`config.mk`:
```
export PLATFORM = ihp-sg13g2
export DESIGN_NAME = axi_res_tbl_arb
export DESIGN_NICKNAME = d
export VERILOG_FILES = /design/src/rtl/axi_res_tbl_arb.sv
export SDC_FILE = /design/constraint.sdc
export NUM_CORES = 1
export LEC_CHECK = 0
export ABC_AREA = 1
export BUFFER_PORTS_ARGS = -buffer_cell sg13g2_buf_2
export CAP_MARGIN = 20
export CORE_ASPECT_RATIO = 1.2
export CORE_MARGIN = 20
export CORE_UTILIZATION = 35
export CTS_BUF_LIST = sg13g2_buf_2
export DETAILED_ROUTE_END_ITERATION = 7
export PLACE_DENSITY = 0.78
export SKIP_CTS_REPAIR_TIMING = 1
export SLEW_MARGIN = 20
export SYNTH_ARGS = -nofsm -noshare
export SYNTH_HDL_FRONTEND = slang
export SYNTH_SLANG_ARGS = --single-unit
```
`constraint.sdc`:
```
create_clock -name clk_i -period 3 [get_ports clk_i]
set_input_delay 0.9 -clock clk_i [delete_from_list [all_inputs] [get_ports clk_i]]
set_output_delay 0.9 -clock clk_i [all_outputs]
set_load 0.02 [all_outputs]
```
`src/rtl/axi_res_tbl_arb.sv`:
```
// axi_res_tbl_arb: shares one AXI reservation table between N_PORTS LR/SC adapters.
// One table operation is forwarded per cycle. The order is boosted check, then boosted
// set, then clear, then check, then set. Each class has its own round-robin pointer.
// The table is driven combinationally from the winning port. If the table does not
// grant in the same cycle, the winner is locked until the table grants it.

module axi_res_tbl_arb #(
  parameter int unsigned N_PORTS        = 2,
  parameter int unsigned AXI_ADDR_WIDTH = 32,
  parameter int unsigned AXI_ID_WIDTH   = 4,
  parameter int unsigned MAX_WAIT       = 8
) (
  input  logic                                     clk_i,
  input  logic                                     rst_ni,
  input  logic [N_PORTS-1:0][AXI_ADDR_WIDTH-1:0]   clr_addr_i,
  input  logic [N_PORTS-1:0]                       clr_req_i,
  output logic [N_PORTS-1:0]                       clr_gnt_o,
  input  logic [N_PORTS-1:0][AXI_ADDR_WIDTH-1:0]   set_addr_i,
  input  logic [N_PORTS-1:0][AXI_ID_WIDTH-1:0]     set_id_i,
  input  logic [N_PORTS-1:0]                       set_req_i,
  output logic [N_PORTS-1:0]                       set_gnt_o,
  input  logic [N_PORTS-1:0][AXI_ADDR_WIDTH-1:0]   check_addr_i,
  input  logic [N_PORTS-1:0][AXI_ID_WIDTH-1:0]     check_id_i,
  input  logic [N_PORTS-1:0]                       check_req_i,
  output logic [N_PORTS-1:0]                       check_gnt_o,
  output logic [N_PORTS-1:0]                       check_res_o,
  output logic [AXI_ADDR_WIDTH-1:0]                tbl_clr_addr_o,
  output logic                                     tbl_clr_req_o,
  input  logic                                     tbl_clr_gnt_i,
  output logic [AXI_ADDR_WIDTH-1:0]                tbl_set_addr_o,
  output logic [AXI_ID_WIDTH-1:0]                  tbl_set_id_o,
  output logic                                     tbl_set_req_o,
  input  logic                                     tbl_set_gnt_i,
  output logic [AXI_ADDR_WIDTH-1:0]                tbl_check_addr_o,
  output logic [AXI_ID_WIDTH-1:0]                  tbl_check_id_o,
  output logic                                     tbl_check_req_o,
  input  logic                                     tbl_check_gnt_i,
  input  logic                                     tbl_check_res_i
);

  localparam int unsigned PW = (N_PORTS > 1) ? $clog2(N_PORTS) : 1;
  localparam int unsigned CW = $clog2(MAX_WAIT + 1);
  localparam logic [CW-1:0] WAIT_MAX = CW'(MAX_WAIT);

  typedef enum logic [1:0] {CLS_NONE = 2'd0, CLS_CLR = 2'd1, CLS_CHECK = 2'd2, CLS_SET = 2'd3} cls_e;
  typedef enum logic {ST_IDLE = 1'b0, ST_LOCKED = 1'b1} state_e;

  state_e         state_r, state_nxt_s;
  cls_e           lock_cls_r, sel_cls_s;
  logic [PW-1:0]  lock_port_r, sel_port_s;
  logic [PW-1:0]  rr_clr_r, rr_chk_r, rr_set_r;
  logic [PW-1:0]  clr_pick_s, chk_pick_s, set_pick_s;
  logic [CW-1:0]  chk_wait_r, set_wait_r;
  logic [N_PORTS-1:0] sel_oh_s;
  logic           fire_s, chk_boost_s, set_boost_s, chk_fire_s, set_fire_s, lock_s;

  // Return the first requesting port at or after ptr. The search wraps from the last port to port 0.
  function automatic logic [PW-1:0] rr_pick(input logic [N_PORTS-1:0] req, input logic [PW-1:0] ptr);
    logic [2*N_PORTS-1:0] win;
    logic [PW-1:0]        sel;
    logic                 found;
    win   = {req, req} >> ptr;
    sel   = ptr;
    found = 1'b0;
    for (int unsigned k = 0; k < N_PORTS; k++) begin
      if (!found && win[0]) begin
        sel   = PW'((32'(ptr) + k) % N_PORTS);
        found = 1'b1;
      end
      win = win >> 1;
    end
    return sel;
  endfunction

  // Return the pointer value that follows a grant to port: (port + 1) mod N_PORTS.
  function automatic logic [PW-1:0] rr_next(input logic [PW-1:0] port);
    if (32'(port) + 32'd1 >= N_PORTS) begin
      return '0;
    end else begin
      return port + PW'(1);
    end
  endfunction

  assign clr_pick_s  = rr_pick(clr_req_i, rr_clr_r);
  assign chk_pick_s  = rr_pick(check_req_i, rr_chk_r);
  assign set_pick_s  = rr_pick(set_req_i, rr_set_r);
  assign chk_boost_s = (chk_wait_r == WAIT_MAX) && (|check_req_i);
  assign set_boost_s = (set_wait_r == WAIT_MAX) && (|set_req_i);
  assign sel_oh_s    = N_PORTS'(1'b1) << sel_port_s;
  assign chk_fire_s  = fire_s && (sel_cls_s == CLS_CHECK);
  assign set_fire_s  = fire_s && (sel_cls_s == CLS_SET);
  assign lock_s      = (state_r == ST_IDLE) && (sel_cls_s != CLS_NONE) && !fire_s;

  // Choose the class and port to forward. In LOCKED this is the latched winner. Reset forces no selection.
  always_comb begin
    sel_cls_s  = CLS_NONE;
    sel_port_s = '0;
    if (!rst_ni) begin
      sel_cls_s = CLS_NONE;
    end else if (state_r == ST_LOCKED) begin
      sel_cls_s  = lock_cls_r;
      sel_port_s = lock_port_r;
    end else if (chk_boost_s) begin
      sel_cls_s  = CLS_CHECK;
      sel_port_s = chk_pick_s;
    end else if (set_boost_s) begin
      sel_cls_s  = CLS_SET;
      sel_port_s = set_pick_s;
    end else if (|clr_req_i) begin
      sel_cls_s  = CLS_CLR;
      sel_port_s = clr_pick_s;
    end else if (|check_req_i) begin
      sel_cls_s  = CLS_CHECK;
      sel_port_s = chk_pick_s;
    end else if (|set_req_i) begin
      sel_cls_s  = CLS_SET;
      sel_port_s = set_pick_s;
    end else begin
      sel_cls_s = CLS_NONE;
    end
  end

  // Drive the selected table port. When the table grants, return the grant to the selected port.
  always_comb begin
    tbl_clr_addr_o   = '0;
    tbl_clr_req_o    = 1'b0;
    tbl_set_addr_o   = '0;
    tbl_set_id_o     = '0;
    tbl_set_req_o    = 1'b0;
    tbl_check_addr_o = '0;
    tbl_check_id_o   = '0;
    tbl_check_req_o  = 1'b0;
    clr_gnt_o        = '0;
    set_gnt_o        = '0;
    check_gnt_o      = '0;
    check_res_o      = '0;
    fire_s           = 1'b0;
    case (sel_cls_s)
      CLS_CLR: begin
        tbl_clr_req_o  = 1'b1;
        tbl_clr_addr_o = clr_addr_i[sel_port_s];
        fire_s         = tbl_clr_gnt_i;
        clr_gnt_o      = tbl_clr_gnt_i ? sel_oh_s : '0;
      end
      CLS_SET: begin
        tbl_set_req_o  = 1'b1;
        tbl_set_addr_o = set_addr_i[sel_port_s];
        tbl_set_id_o   = set_id_i[sel_port_s];
        fire_s         = tbl_set_gnt_i;
        set_gnt_o      = tbl_set_gnt_i ? sel_oh_s : '0;
      end
      CLS_CHECK: begin
        tbl_check_req_o  = 1'b1;
        tbl_check_addr_o = check_addr_i[sel_port_s];
        tbl_check_id_o   = check_id_i[sel_port_s];
        fire_s           = tbl_check_gnt_i;
        check_gnt_o      = tbl_check_gnt_i ? sel_oh_s : '0;
        check_res_o      = (tbl_check_gnt_i && tbl_check_res_i) ? sel_oh_s : '0;
      end
      default: begin
        fire_s = 1'b0;
      end
    endcase
  end

  // Next state: enter LOCKED when a forwarded operation is not granted; leave LOCKED on its grant.
  always_comb begin
    state_nxt_s = state_r;
    case (state_r)
      ST_IDLE:   state_nxt_s = lock_s ? ST_LOCKED : ST_IDLE;
      ST_LOCKED: state_nxt_s = fire_s ? ST_IDLE : ST_LOCKED;
      default:   state_nxt_s = ST_IDLE;
    endcase
  end

  // State register.
  always_ff @(posedge clk_i or negedge rst_ni) begin
    if (!rst_ni) begin
      state_r <= ST_IDLE;
    end else begin
      state_r <= state_nxt_s;
    end
  end

  // Latch the winner that must be held until the table grants it.
  always_ff @(posedge clk_i or negedge rst_ni) begin
    if (!rst_ni) begin
      lock_cls_r  <= CLS_NONE;
      lock_port_r <= '0;
    end else if (lock_s) begin
      lock_cls_r  <= sel_cls_s;
      lock_port_r <= sel_port_s;
    end else begin
      lock_cls_r  <= lock_cls_r;
      lock_port_r <= lock_port_r;
    end
  end

  // Advance the granted class's round-robin pointer past the port that was just served.
  always_ff @(posedge clk_i or negedge rst_ni) begin
    if (!rst_ni) begin
      rr_clr_r <= '0;
      rr_chk_r <= '0;
      rr_set_r <= '0;
    end else if (fire_s) begin
      case (sel_cls_s)
        CLS_CLR:   rr_clr_r <= rr_next(sel_port_s);
        CLS_CHECK: rr_chk_r <= rr_next(sel_port_s);
        CLS_SET:   rr_set_r <= rr_next(sel_port_s);
        default:   rr_clr_r <= rr_clr_r;
      endcase
    end else begin
      rr_clr_r <= rr_clr_r;
    end
  end

  // Starvation counters for check and set, kept in every state. They saturate at MAX_WAIT and clear on grant.
  always_ff @(posedge clk_i or negedge rst_ni) begin
    if (!rst_ni) begin
      chk_wait_r <= '0;
      set_wait_r <= '0;
    end else begin
      if (chk_fire_s) begin
        chk_wait_r <= '0;
      end else if ((|check_req_i) && (chk_wait_r != WAIT_MAX)) begin
        chk_wait_r <= chk_wait_r + CW'(1);
      end else begin
        chk_wait_r <= chk_wait_r;
      end
      if (set_fire_s) begin
        set_wait_r <= '0;
      end else if ((|set_req_i) && (set_wait_r != WAIT_MAX)) begin
        set_wait_r <= set_wait_r + CW'(1);
      end else begin
        set_wait_r <= set_wait_r;
      end
    end
  end

  axi_res_tbl_arb_chk #(.N_PORTS(N_PORTS)) u_chk (
    .clk_i       (clk_i),
    .rst_ni      (rst_ni),
    .clr_req_i   (clr_req_i),
    .clr_gnt_i   (clr_gnt_o),
    .set_req_i   (set_req_i),
    .set_gnt_i   (set_gnt_o),
    .check_req_i (check_req_i),
    .check_gnt_i (check_gnt_o)
  );

endmodule

// axi_res_tbl_arb_chk: requester-side protocol checks. A request must stay high until it is granted.
module axi_res_tbl_arb_chk #(
  parameter int unsigned N_PORTS = 2
) (
  input logic               clk_i,
  input logic               rst_ni,
  input logic [N_PORTS-1:0] clr_req_i,
  input logic [N_PORTS-1:0] clr_gnt_i,
  input logic [N_PORTS-1:0] set_req_i,
  input logic [N_PORTS-1:0] set_gnt_i,
  input logic [N_PORTS-1:0] check_req_i,
  input logic [N_PORTS-1:0] check_gnt_i
);
  for (genvar p = 0; p < N_PORTS; p++) begin : g_port
    a_clr_hold: assert property (@(posedge clk_i) disable iff (!rst_ni)
      clr_req_i[p] && !clr_gnt_i[p] |=> clr_req_i[p]);
    a_set_hold: assert property (@(posedge clk_i) disable iff (!rst_ni)
      set_req_i[p] && !set_gnt_i[p] |=> set_req_i[p]);
    a_chk_hold: assert property (@(posedge clk_i) disable iff (!rst_ni)
      check_req_i[p] && !check_gnt_i[p] |=> check_req_i[p]);
  end
endmodule
```
`ihp-sg13g2_excerpts/config.mk`:
```
# From ihp-sg13g2/config.mk (excerpt)
# The design's config.mk overrides what is set with ?=.
export DONT_USE_CELLS += \
sg13g2_lgcp_1 \
sg13g2_sighold \
sg13g2_slgcp_1 \
sg13g2_dfrbp_2
export MIN_ROUTING_LAYER    ?= Metal2
export MAX_ROUTING_LAYER    ?= Metal5
```
`ihp-sg13g2_excerpts/tech.lef`:
```
# From ihp-sg13g2/lef/sg13g2_tech.lef (excerpt)
LAYER Metal1
  TYPE ROUTING ;
  DIRECTION HORIZONTAL ;
  PITCH 0.42 ;
  WIDTH 0.16 ;
END Metal1
LAYER Metal2
  TYPE ROUTING ;
  DIRECTION VERTICAL ;
  PITCH 0.48 ;
  WIDTH 0.20 ;
END Metal2
LAYER Metal3
  TYPE ROUTING ;
  DIRECTION HORIZONTAL ;
  PITCH 0.42 ;
  WIDTH 0.20 ;
END Metal3
LAYER Metal4
  TYPE ROUTING ;
  DIRECTION VERTICAL ;
  PITCH 0.48 ;
  WIDTH 0.20 ;
END Metal4
LAYER Metal5
  TYPE ROUTING ;
  DIRECTION HORIZONTAL ;
  PITCH 0.42 ;
  WIDTH 0.20 ;
END Metal5
# From ihp-sg13g2/lef/sg13g2_stdcell.lef (excerpt)
SITE CoreSite
  CLASS CORE ;
  SIZE 0.48 BY 3.78 ;
END CoreSite
```
`ihp-sg13g2_excerpts/setRC.tcl`:
```
# From ihp-sg13g2/setRC.tcl (excerpt)
# Resistance in kohm and capacitance in pF, per um of wire. Final timing uses extracted values instead.
set_layer_rc -layer Metal2 -resistance 2.53519E-03 -capacitance 1.69121E-04
set_layer_rc -layer Metal3 -resistance 1.54329E-03 -capacitance 1.82832E-04
set_layer_rc -layer Metal4 -resistance 6.31424E-04 -capacitance 1.66454E-04
set_layer_rc -layer Metal5 -resistance 6.84051E-04 -capacitance 8.57431E-05
set_wire_rc -signal -resistance 2.07259E-03 -capacitance 1.73072E-04
set_wire_rc -clock -resistance 2.48603E-03 -capacitance 1.44812E-04
```
`ihp-sg13g2_excerpts/cells.lib`:
```
/* Parts of the Liberty data used for synthesis and timing (excerpt, values as in the source).
   Cells: for some kinds of gate, the type with the most instances after synthesis. Some cells of
   the worst setup path after layout are included. Some of that path's arcs have their delay table,
   in full. Of an arc's conditions, only those that set its delay on the path are kept. Further
   tables are examples, with their first few index points only. Everything else is left out. */
/* ihp-sg13g2/lib/sg13g2_stdcell_typ_1p20V_25C.lib */
library (sg13g2_stdcell_typ_1p20V_25C) {
  delay_model : table_lookup;
  capacitive_load_unit (1,pf);
  leakage_power_unit : "1pW";
  time_unit : "1ns";
  voltage_unit : "1V";
  input_threshold_pct_fall : 50;
  input_threshold_pct_rise : 50;
  nom_temperature : 25;
  nom_voltage : 1.2;
  output_threshold_pct_fall : 50;
  output_threshold_pct_rise : 50;
  slew_lower_threshold_pct_fall : 20;
  slew_lower_threshold_pct_rise : 20;
  slew_upper_threshold_pct_fall : 80;
  slew_upper_threshold_pct_rise : 80;
  operating_conditions (sg13g2_stdcell_typ_1p20V_25C) {
    process : 1;
    temperature : 25;
    voltage : 1.2;
  }
  power_lut_template (POWER_7x7ds1) {
    variable_1 : input_transition_time;
    variable_2 : total_output_net_capacitance;
  }
  lu_table_template (TIMING_DELAY_7x7ds1) {
    variable_1 : input_net_transition;
    variable_2 : total_output_net_capacitance;
  }
  cell (sg13g2_a21oi_1) {
    area : 9.072;
    cell_leakage_power : 114.477;
    pin (Y) {
      direction : "output";
      function : "!((A1*A2)+B1)";
      internal_power () {
        related_pin : "B1";
        rise_power (POWER_7x7ds1) {
          index_1 ("0.0186, 0.0966, 0.174");
          index_2 ("0.001, 0.0234, 0.039");
          values ( \
            "0.00220478, 0.00264468, 0.0026041", \
            "0.00214634, 0.00240001, 0.00244723", \
            "0.00229774, 0.00232475, 0.00238325" \
          );
        }
      }
    }
    pin (A1) {
      direction : "input";
      capacitance : 0.00301392;
    }
    pin (A2) {
      direction : "input";
      capacitance : 0.00304949;
    }
    pin (B1) {
      direction : "input";
      capacitance : 0.00287829;
    }
  }
  cell (sg13g2_buf_2) {
    area : 9.072;
    cell_leakage_power : 181.545;
    pin (X) {
      direction : "output";
      function : "A";
    }
    pin (A) {
      direction : "input";
      capacitance : 0.00261926;
    }
  }
  cell (sg13g2_buf_8) {
    area : 23.5872;
    pin (X) {
      direction : "output";
      function : "A";
      timing () {
        related_pin : "A";
        timing_sense : positive_unate;
        timing_type : combinational;
        cell_rise (TIMING_DELAY_7x7ds1) {
          index_1 ("0.0186, 0.0966, 0.174, 0.3294, 0.6408, 1.263, 2.5074");
          index_2 ("0.001, 0.1872, 0.312, 0.5184, 0.864, 1.44, 2.4");
          values ( \
            "0.0558704, 0.128711, 0.172578, 0.244419, 0.365035, 0.565099, 0.898737", \
            "0.0936785, 0.167695, 0.211413, 0.283443, 0.403843, 0.604508, 0.938082", \
            "0.118276, 0.194256, 0.23788, 0.309986, 0.430223, 0.630608, 0.964049", \
            "0.153844, 0.234287, 0.277558, 0.348997, 0.468887, 0.668695, 1.00243", \
            "0.202884, 0.292883, 0.335451, 0.406911, 0.526009, 0.725633, 1.05896", \
            "0.269509, 0.377137, 0.419155, 0.489546, 0.608051, 0.806617, 1.13888", \
            "0.359444, 0.487487, 0.536873, 0.606497, 0.725066, 0.923544, 1.25452" \
          );
        }
      }
    }
    pin (A) {
      direction : "input";
      capacitance : 0.00856578;
    }
  }
  cell (sg13g2_inv_1) {
    area : 5.4432;
    cell_leakage_power : 63.0032;
    pin (Y) {
      direction : "output";
      function : "!(A)";
    }
    pin (A) {
      direction : "input";
      capacitance : 0.00286745;
    }
  }
  cell (sg13g2_nand2_1) {
    area : 7.2576;
    cell_leakage_power : 81.2456;
    pin (Y) {
      direction : "output";
      function : "!(A*B)";
    }
    pin (A) {
      direction : "input";
      capacitance : 0.00288593;
    }
    pin (B) {
      direction : "input";
      capacitance : 0.00297812;
    }
  }
  cell (sg13g2_nand2_2) {
    area : 10.8864;
    pin (Y) {
      direction : "output";
      function : "!(A*B)";
      timing () {
        related_pin : "B";
        timing_sense : negative_unate;
        timing_type : combinational;
        cell_fall (TIMING_DELAY_7x7ds1) {
          index_1 ("0.0186, 0.0966, 0.174, 0.3294, 0.6408, 1.263, 2.5074");
          index_2 ("0.001, 0.0468, 0.078, 0.1296, 0.216, 0.36, 0.6");
          values ( \
            "0.0335398, 0.133185, 0.199677, 0.309473, 0.493418, 0.799786, 1.31017", \
            "0.0573555, 0.170153, 0.237361, 0.347459, 0.53152, 0.838136, 1.34871", \
            "0.0707263, 0.201703, 0.271956, 0.383336, 0.567648, 0.874229, 1.38559", \
            "0.0874377, 0.253501, 0.332187, 0.450887, 0.638709, 0.946017, 1.45676", \
            "0.109149, 0.33448, 0.431088, 0.567201, 0.771483, 1.08904, 1.60204", \
            "0.141235, 0.454795, 0.580609, 0.752435, 0.993675, 1.34648, 1.8855", \
            "0.190172, 0.620193, 0.797667, 1.02807, 1.33693, 1.76615, 2.37824" \
          );
        }
      }
    }
    pin (A) {
      direction : "input";
      capacitance : 0.00559162;
    }
    pin (B) {
      direction : "input";
      capacitance : 0.00571313;
    }
  }
  cell (sg13g2_o21ai_1) {
    area : 9.072;
    cell_leakage_power : 126.64;
    pin (Y) {
      direction : "output";
      function : "!((A1+A2)*B1)";
      timing () {
        related_pin : "B1";
        timing_sense : negative_unate;
        timing_type : combinational;
        when : "(!A1 * A2)";
        cell_fall (TIMING_DELAY_7x7ds1) {
          index_1 ("0.0186, 0.0966, 0.174, 0.3294, 0.6408, 1.263, 2.5074");
          index_2 ("0.001, 0.0234, 0.039, 0.0648, 0.108, 0.18, 0.3");
          values ( \
            "0.0305325, 0.125421, 0.189685, 0.295857, 0.473533, 0.769475, 1.2627", \
            "0.0513187, 0.164905, 0.230136, 0.336448, 0.514298, 0.81075, 1.30396", \
            "0.0623565, 0.198658, 0.268314, 0.376429, 0.554242, 0.850408, 1.34397", \
            "0.0764785, 0.250706, 0.332275, 0.450627, 0.633447, 0.929889, 1.42266", \
            "0.0946925, 0.325776, 0.429484, 0.57201, 0.778373, 1.08925, 1.58432", \
            "0.116567, 0.429012, 0.565673, 0.750947, 1.00547, 1.36629, 1.89842", \
            "0.139551, 0.558188, 0.747135, 0.995308, 1.33004, 1.78661, 2.42144" \
          );
        }
      }
      internal_power () {
        related_pin : "B1";
        rise_power (POWER_7x7ds1) {
          index_1 ("0.0186, 0.0966");
          index_2 ("0.001, 0.0234, 0.039");
          values ( \
            "0.00172614, 0.00224959, 0.00224182", \
            "0.00156982, 0.00200902, 0.00204874" \
          );
        }
      }
    }
    pin (A1) {
      direction : "input";
      capacitance : 0.00337155;
    }
    pin (A2) {
      direction : "input";
      capacitance : 0.0033406;
    }
    pin (B1) {
      direction : "input";
      capacitance : 0.00320963;
    }
  }
}
```
Cells and area after synthesis, for the excerpt's cell types
- cells by type (cell ; number ; area of all instances (µm²)):
    inv_1 ; 129 ; 702.2
    a21oi_1 ; 117 ; 1061.4
    o21ai_1 ; 111 ; 1007.0
    nand2_1 ; 23 ; 166.9
    buf_2 ; 21 ; 190.5
    buf_8 ; 8 ; 188.7
    nand2_2 ; 5 ; 54.4
    other types (14) ; 79 ; 1369.9
    all cells ; 493 ; 4741.0

Cell delays on the worst setup path of the routed design
Loads are pin plus wire capacitance. Wire resistance can move a delay away from a plain table lookup.
- path type: input-to-output
- arrival at the input port: 0.9000 ns
- arcs (cell ; arc ; transitions ; input wire delay (ns) ; input slew (ns) ; load capacitance (pF) ; cell delay (ns) ; arrival at the output (ns)):
    buf_16 ; A -> X ; fall -> fall ; 0.0004 ; 0.0007 ; 0.0110 ; 0.0564 ; 0.9567
    nor2_2 ; A -> Y ; fall -> rise ; 0.0002 ; 0.0175 ; 0.0159 ; 0.0834 ; 1.0404
    buf_2 ; A -> X ; rise -> rise ; 0.0001 ; 0.0802 ; 0.0134 ; 0.1047 ; 1.1452
    a21oi_2 ; A1 -> Y ; rise -> fall ; 0.0002 ; 0.0397 ; 0.0104 ; 0.0642 ; 1.2096
    nand2_2 ; B -> Y ; fall -> rise ; 0.0002 ; 0.0513 ; 0.0108 ; 0.0504 ; 1.2602
    nand2_2 ; B -> Y ; rise -> fall ; 0.0002 ; 0.0399 ; 0.0102 ; 0.0608 ; 1.3212
    nand2_2 ; A -> Y ; fall -> rise ; 0.0001 ; 0.0436 ; 0.0067 ; 0.0356 ; 1.3569
    nand2_2 ; A -> Y ; rise -> fall ; 0.0001 ; 0.0403 ; 0.0321 ; 0.1056 ; 1.4626
    nor2_2 ; A -> Y ; fall -> rise ; 0.0001 ; 0.1062 ; 0.0335 ; 0.1697 ; 1.6324
    buf_8 ; A -> X ; rise -> rise ; 0.0006 ; 0.1546 ; 0.0510 ; 0.1320 ; 1.7651
    buf_16 ; A -> X ; rise -> rise ; 0.0007 ; 0.0426 ; 0.0424 ; 0.0755 ; 1.8413
    o21ai_1 ; B1 -> Y ; rise -> fall ; 0.0012 ; 0.0251 ; 0.0106 ; 0.0734 ; 1.9159
    a21oi_1 ; B1 -> Y ; fall -> rise ; 0.0002 ; 0.0792 ; 0.0034 ; 0.0802 ; 1.9963
    buf_2 ; A -> X ; rise -> rise ; 0.0000 ; 0.0636 ; 0.0241 ; 0.1132 ; 2.1096
- arrival: 2.1099 ns
- data required time: 2.1000 ns
- path slack: -0.0099 ns

==> summary.md <==
| Metric | Value |
|---|---|
| WL Metal4 | approximately 1.5 mm |
| Syn nets | between 700 and 800 |
| Min Tclk post-route | 3.010 ns |
| Per-cell routed wire length | 27.40 µm |
| Reg2reg setup slack | between 1 and 1.5 ns |
| Register share of total power | 0.184 |
| H-tree levels | 2 |
| WL final | approximately 25 mm |
| GRT Residual Overflow | 0 |
| CP max stage delay | between 0.15 and 0.2 ns |
| CTS Root Cell | buf_2 |
| PwrDens | roughly 260 nW/µm² |
| IO Port Bufs | about 330 |
| Max-fanout violation count | 0 |
| Final setup viols | 6 |
| Synth area leaders | a21oi_1, o21ai_1, dfrbpq_1 |
| Count of pins over their slew limit | 0 |
| CTS tree | built |
| Detail Placement HPWL | between 20 and 25 mm |
| Crit path kind | input port to output pin |
| Share of layout cells above drive strength 1 | 0.4804 |
| Share of the synthesized area in the top cell type | 0.2239 |
| Internal power | between 1 and 1.5 mW |
| # diodes | 0 |
| Routed Metal2 length | 13.62 mm |
| Clock Power Share | 0.035 |
| Via count | around 5,000 |
| Compound-Gate Fraction of Synth Area | 0.4424 |
| Final WS setup | -0.009911 ns |
| Clk_skew | around 0.011 ns |
| Yosys cell types | 21 |
| Fmax | ~330 MHz |
| Hold WC Path Type | flop to flop |
| Nets | roughly 1,100 |
| Clock Sinks | 15 |
| Initial antenna violation count | 0 |
| Static Leak | 335.0 nW |
| Core Util, Final | 0.7073 |
| RSZ-0062 raised after global routing | yes |
| Max-slew headroom | 0.9228 |
| Rows | 33 |
| Crit-path max FO | 8 |
| PnR Total Power | 2.392 mW |
| Fillers | 668 |
| Syn avg cell area | just under 10 µm² |
| CP arrival | 2.11 ns |
| I/O Pins | ~340 |
| Clock slew at reported path FFs | 0.05 ns |
| Crit. End Element | output pin |
| XOR/XNOR Fraction of Synth Area | 0.01531 |
| Largest net degree at the start of global routing | 9 |
| Yosys warning total | 1 |
| Metal3 Wirelength | ~10 mm |
| Num CTS Buffers | 5 |
| Sw Ratio | 0.4439 |
| Total Routing Usage GR | 0.1225 |
| Post-synthesis simple-gate area fraction | 0.1370 |
| Sw power | between 1 and 1.5 mW |
| CP Launch Type | input port |
| Detailed Routing Iterations Pass 1 | 4 |
| Max VDD drop | 4030 µV |
| Number of global-route vias before repair | about 4,500 |
| Die width | 146.2 µm |
| Pre-CTS setup slack | -0.07947 ns |
| Core region area | around 13,000 µm² |
| Violations in the final reports | negative setup slack |
| Global-route wire length before repair | around 33 mm |
| Clock Latency Late Sink | between 0.15 and 0.2 ns |
| Worst-Margin Slew | around 0.19 ns |
| CP Buf/Inv Count | 5 |
| Mux share of post-synthesis cell area | 0 |
| ANT nets after route | 0 |
| Tap cells | 0 |
| Die Height | between 150 and 200 µm |
| Cell Area, Synth | roughly 4700 µm² |
| Starting Density | 0.3583 |
| Area grow syn2layout | 97.40% |
| Seq/Total Area, Yosys | 0.1550 |
| Hold Vio Cnt, Final | 0 |
| Fin crit share | 1.003 |
| Die area | about 24,000 µm² |
| Comb power frac | 0.781 |
| DR vias/cell | ~5.4 |
| CP top delay family | simple AND/OR/NAND/NOR gates |
| Post-synth top area cell | a21oi_1 |
| Required time worst endpoint | 2.10 ns |
| Status | finished, violations left |
| Most frequent CP cell | nand2_2 |
| Yosys reg bits | 15 |
| Slowest CP cell | nor2_2 |
| Max_cap viols | 0 |
| Cells along the critical path | buf_16, nor2_2, buf_2, a21oi_2, nand2_2, nand2_2, nand2_2, nand2_2, nor2_2, buf_8, buf_16, o21ai_1, a21oi_1, buf_2 |
| CTS max path bufs | 2 |
| Residual DRC | 0 |
| Gpl congestion | about 0.69 |
| Drt first-iter violations | ~340 |
| Largest family of logic cells by synthesized area | compound AO/OA/AOI/OAI gates |
| Synthesized instance count | approximately 500 |
-- cell usage in the layout (no fill, tap or decap) --
| master | instances |
|---|---|
| buf_1 | 57 |
| o21ai_1 | 111 |
| inv_2 | 1 |
| nand2_2 | 10 |
| nand3_1 | 16 |
| a21oi_2 | 12 |
| xnor2_1 | 4 |
| inv_1 | 128 |
| nor2_1 | 14 |
| nor3_1 | 3 |
| buf_2 | 355 |
| buf_16 | 11 |
| nand2_1 | 18 |
| nand2b_1 | 3 |
| xor2_1 | 1 |
| a221oi_1 | 2 |
| dfrbpq_1 | 15 |
| inv_4 | 2 |
| buf_8 | 33 |
| a21oi_1 | 105 |
| buf_4 | 3 |
| nor2b_2 | 4 |
| inv_8 | 1 |
| nor2_2 | 9 |
-- sequential cells by signal, summed over array words and instances (netlist names) --
register     cells
set_wait_r       4
rr_chk_r         1
chk_wait_r       4
state_r          1
rr_clr_r         1
lock_cls_r       2
lock_port_r      1
rr_set_r         1
-- stage by stage --
step | cell area (µm²) | setup TNS, ns | std cells | hold slack [ns]
CTS | 8499 | -4.048 | 900 | 0.2961
floorplan | 4741 | 0 | 493 | 0.2656
finish | 9359 | -0.03387 | 918 | 0.2961
detailed placement | 8448 | -2.681 | 894 | 0.2860
global placement | 8448 | -0.1346 | 894 | 0.2775
global route | 9359 | -4.177 | 918 | 0.3354
-- cell families (layout without fill, tap and decap cells) --
logic type	count (synthesis)	in the layout
compound gates	230	230
buf+inv	166	591
simple gates	77	77
flops	15	15
xor+xnor	5	5
-- area by class of cell --
class,count,area (µm²),area share
repair buffers,454,4910,0.5246
multi-input cells,312,2925,0.3125
inverters,131,738.5,0.07891
flip-flops and latches,15,734.8,0.07852
clock buffers,5,45.36,0.004847
clock inverters,1,5.443,0.0005816
-- final timing paths --
check                                           from                   endpoint  cells past startpoint
min reg2reg                  lock_port_r$_DFFE_PN0P_    lock_port_r$_DFFE_PN0P_                      2
min                          lock_port_r$_DFFE_PN0P_    lock_port_r$_DFFE_PN0P_                      2
max                                   check_req_i[0]          tbl_set_addr_o[9]                     14
max in group asynchronous                     rst_ni  chk_wait_r[0]$_DFFE_PN0P_                      3
min in group asynchronous                     rst_ni          state_r$_DFF_PN0_                      1
max reg2reg                set_wait_r[0]$_DFFE_PN0P_  set_wait_r[2]$_DFFE_PN0P_                     13
-- worst reg2reg max path, stage delays in order (launching register included) --
cell      delay [ns]
dfrbpq_1        0.23
nor2_2          0.09
nand3_1         0.11
buf_4           0.11
nand2_2         0.04
nand2_2         0.06
nand2_2         0.04
nand2_2         0.11
nor2_2          0.17
buf_8           0.13
nand2_2         0.10
buf_1           0.13
nand2b_1        0.09
o21ai_1         0.08
-- layer usage --
metal,vias to the layer above,track usage,share of wire
Metal5,-,0,0.0014
Metal3,260,0.1825,0.40
Metal1,2451,-,-
Metal4,4,0.001501,0.058
Metal2,2285,0.3233,0.54
-- Yosys cell counts --
master / n
inv_4: 1
nand2_2: 5
nor2b_1: 1
buf_8: 8
xnor2_1: 4
buf_2: 21
nand2_1: 23
nand2b_1: 3
a21oi_1: 117
o21ai_1: 111
a221oi_1: 2
nand3_1: 16
inv_2: 1
buf_4: 6
nor2_1: 19
dfrbpq_1: 15
inv_1: 129
nor2_2: 4
nor2b_2: 3
nor3_1: 3
xor2_1: 1
-- power by group through the flow --
| stage | combinational [mW] | clock [mW] | sequential (mW) |
|---|---|---|---|
| finish | 1.87 | 0.0826 | 0.440 |
| global route | 1.99 | 0.0912 | 0.447 |
| CTS | 1.58 | 0.0824 | 0.438 |
| detailed placement | 1.57 | 0 | 0.442 |
| global placement | 1.53 | 0 | 0.439 |
| floorplan | 0.881 | 0 | 0.430 |
(Power assumes the default switching activity.)
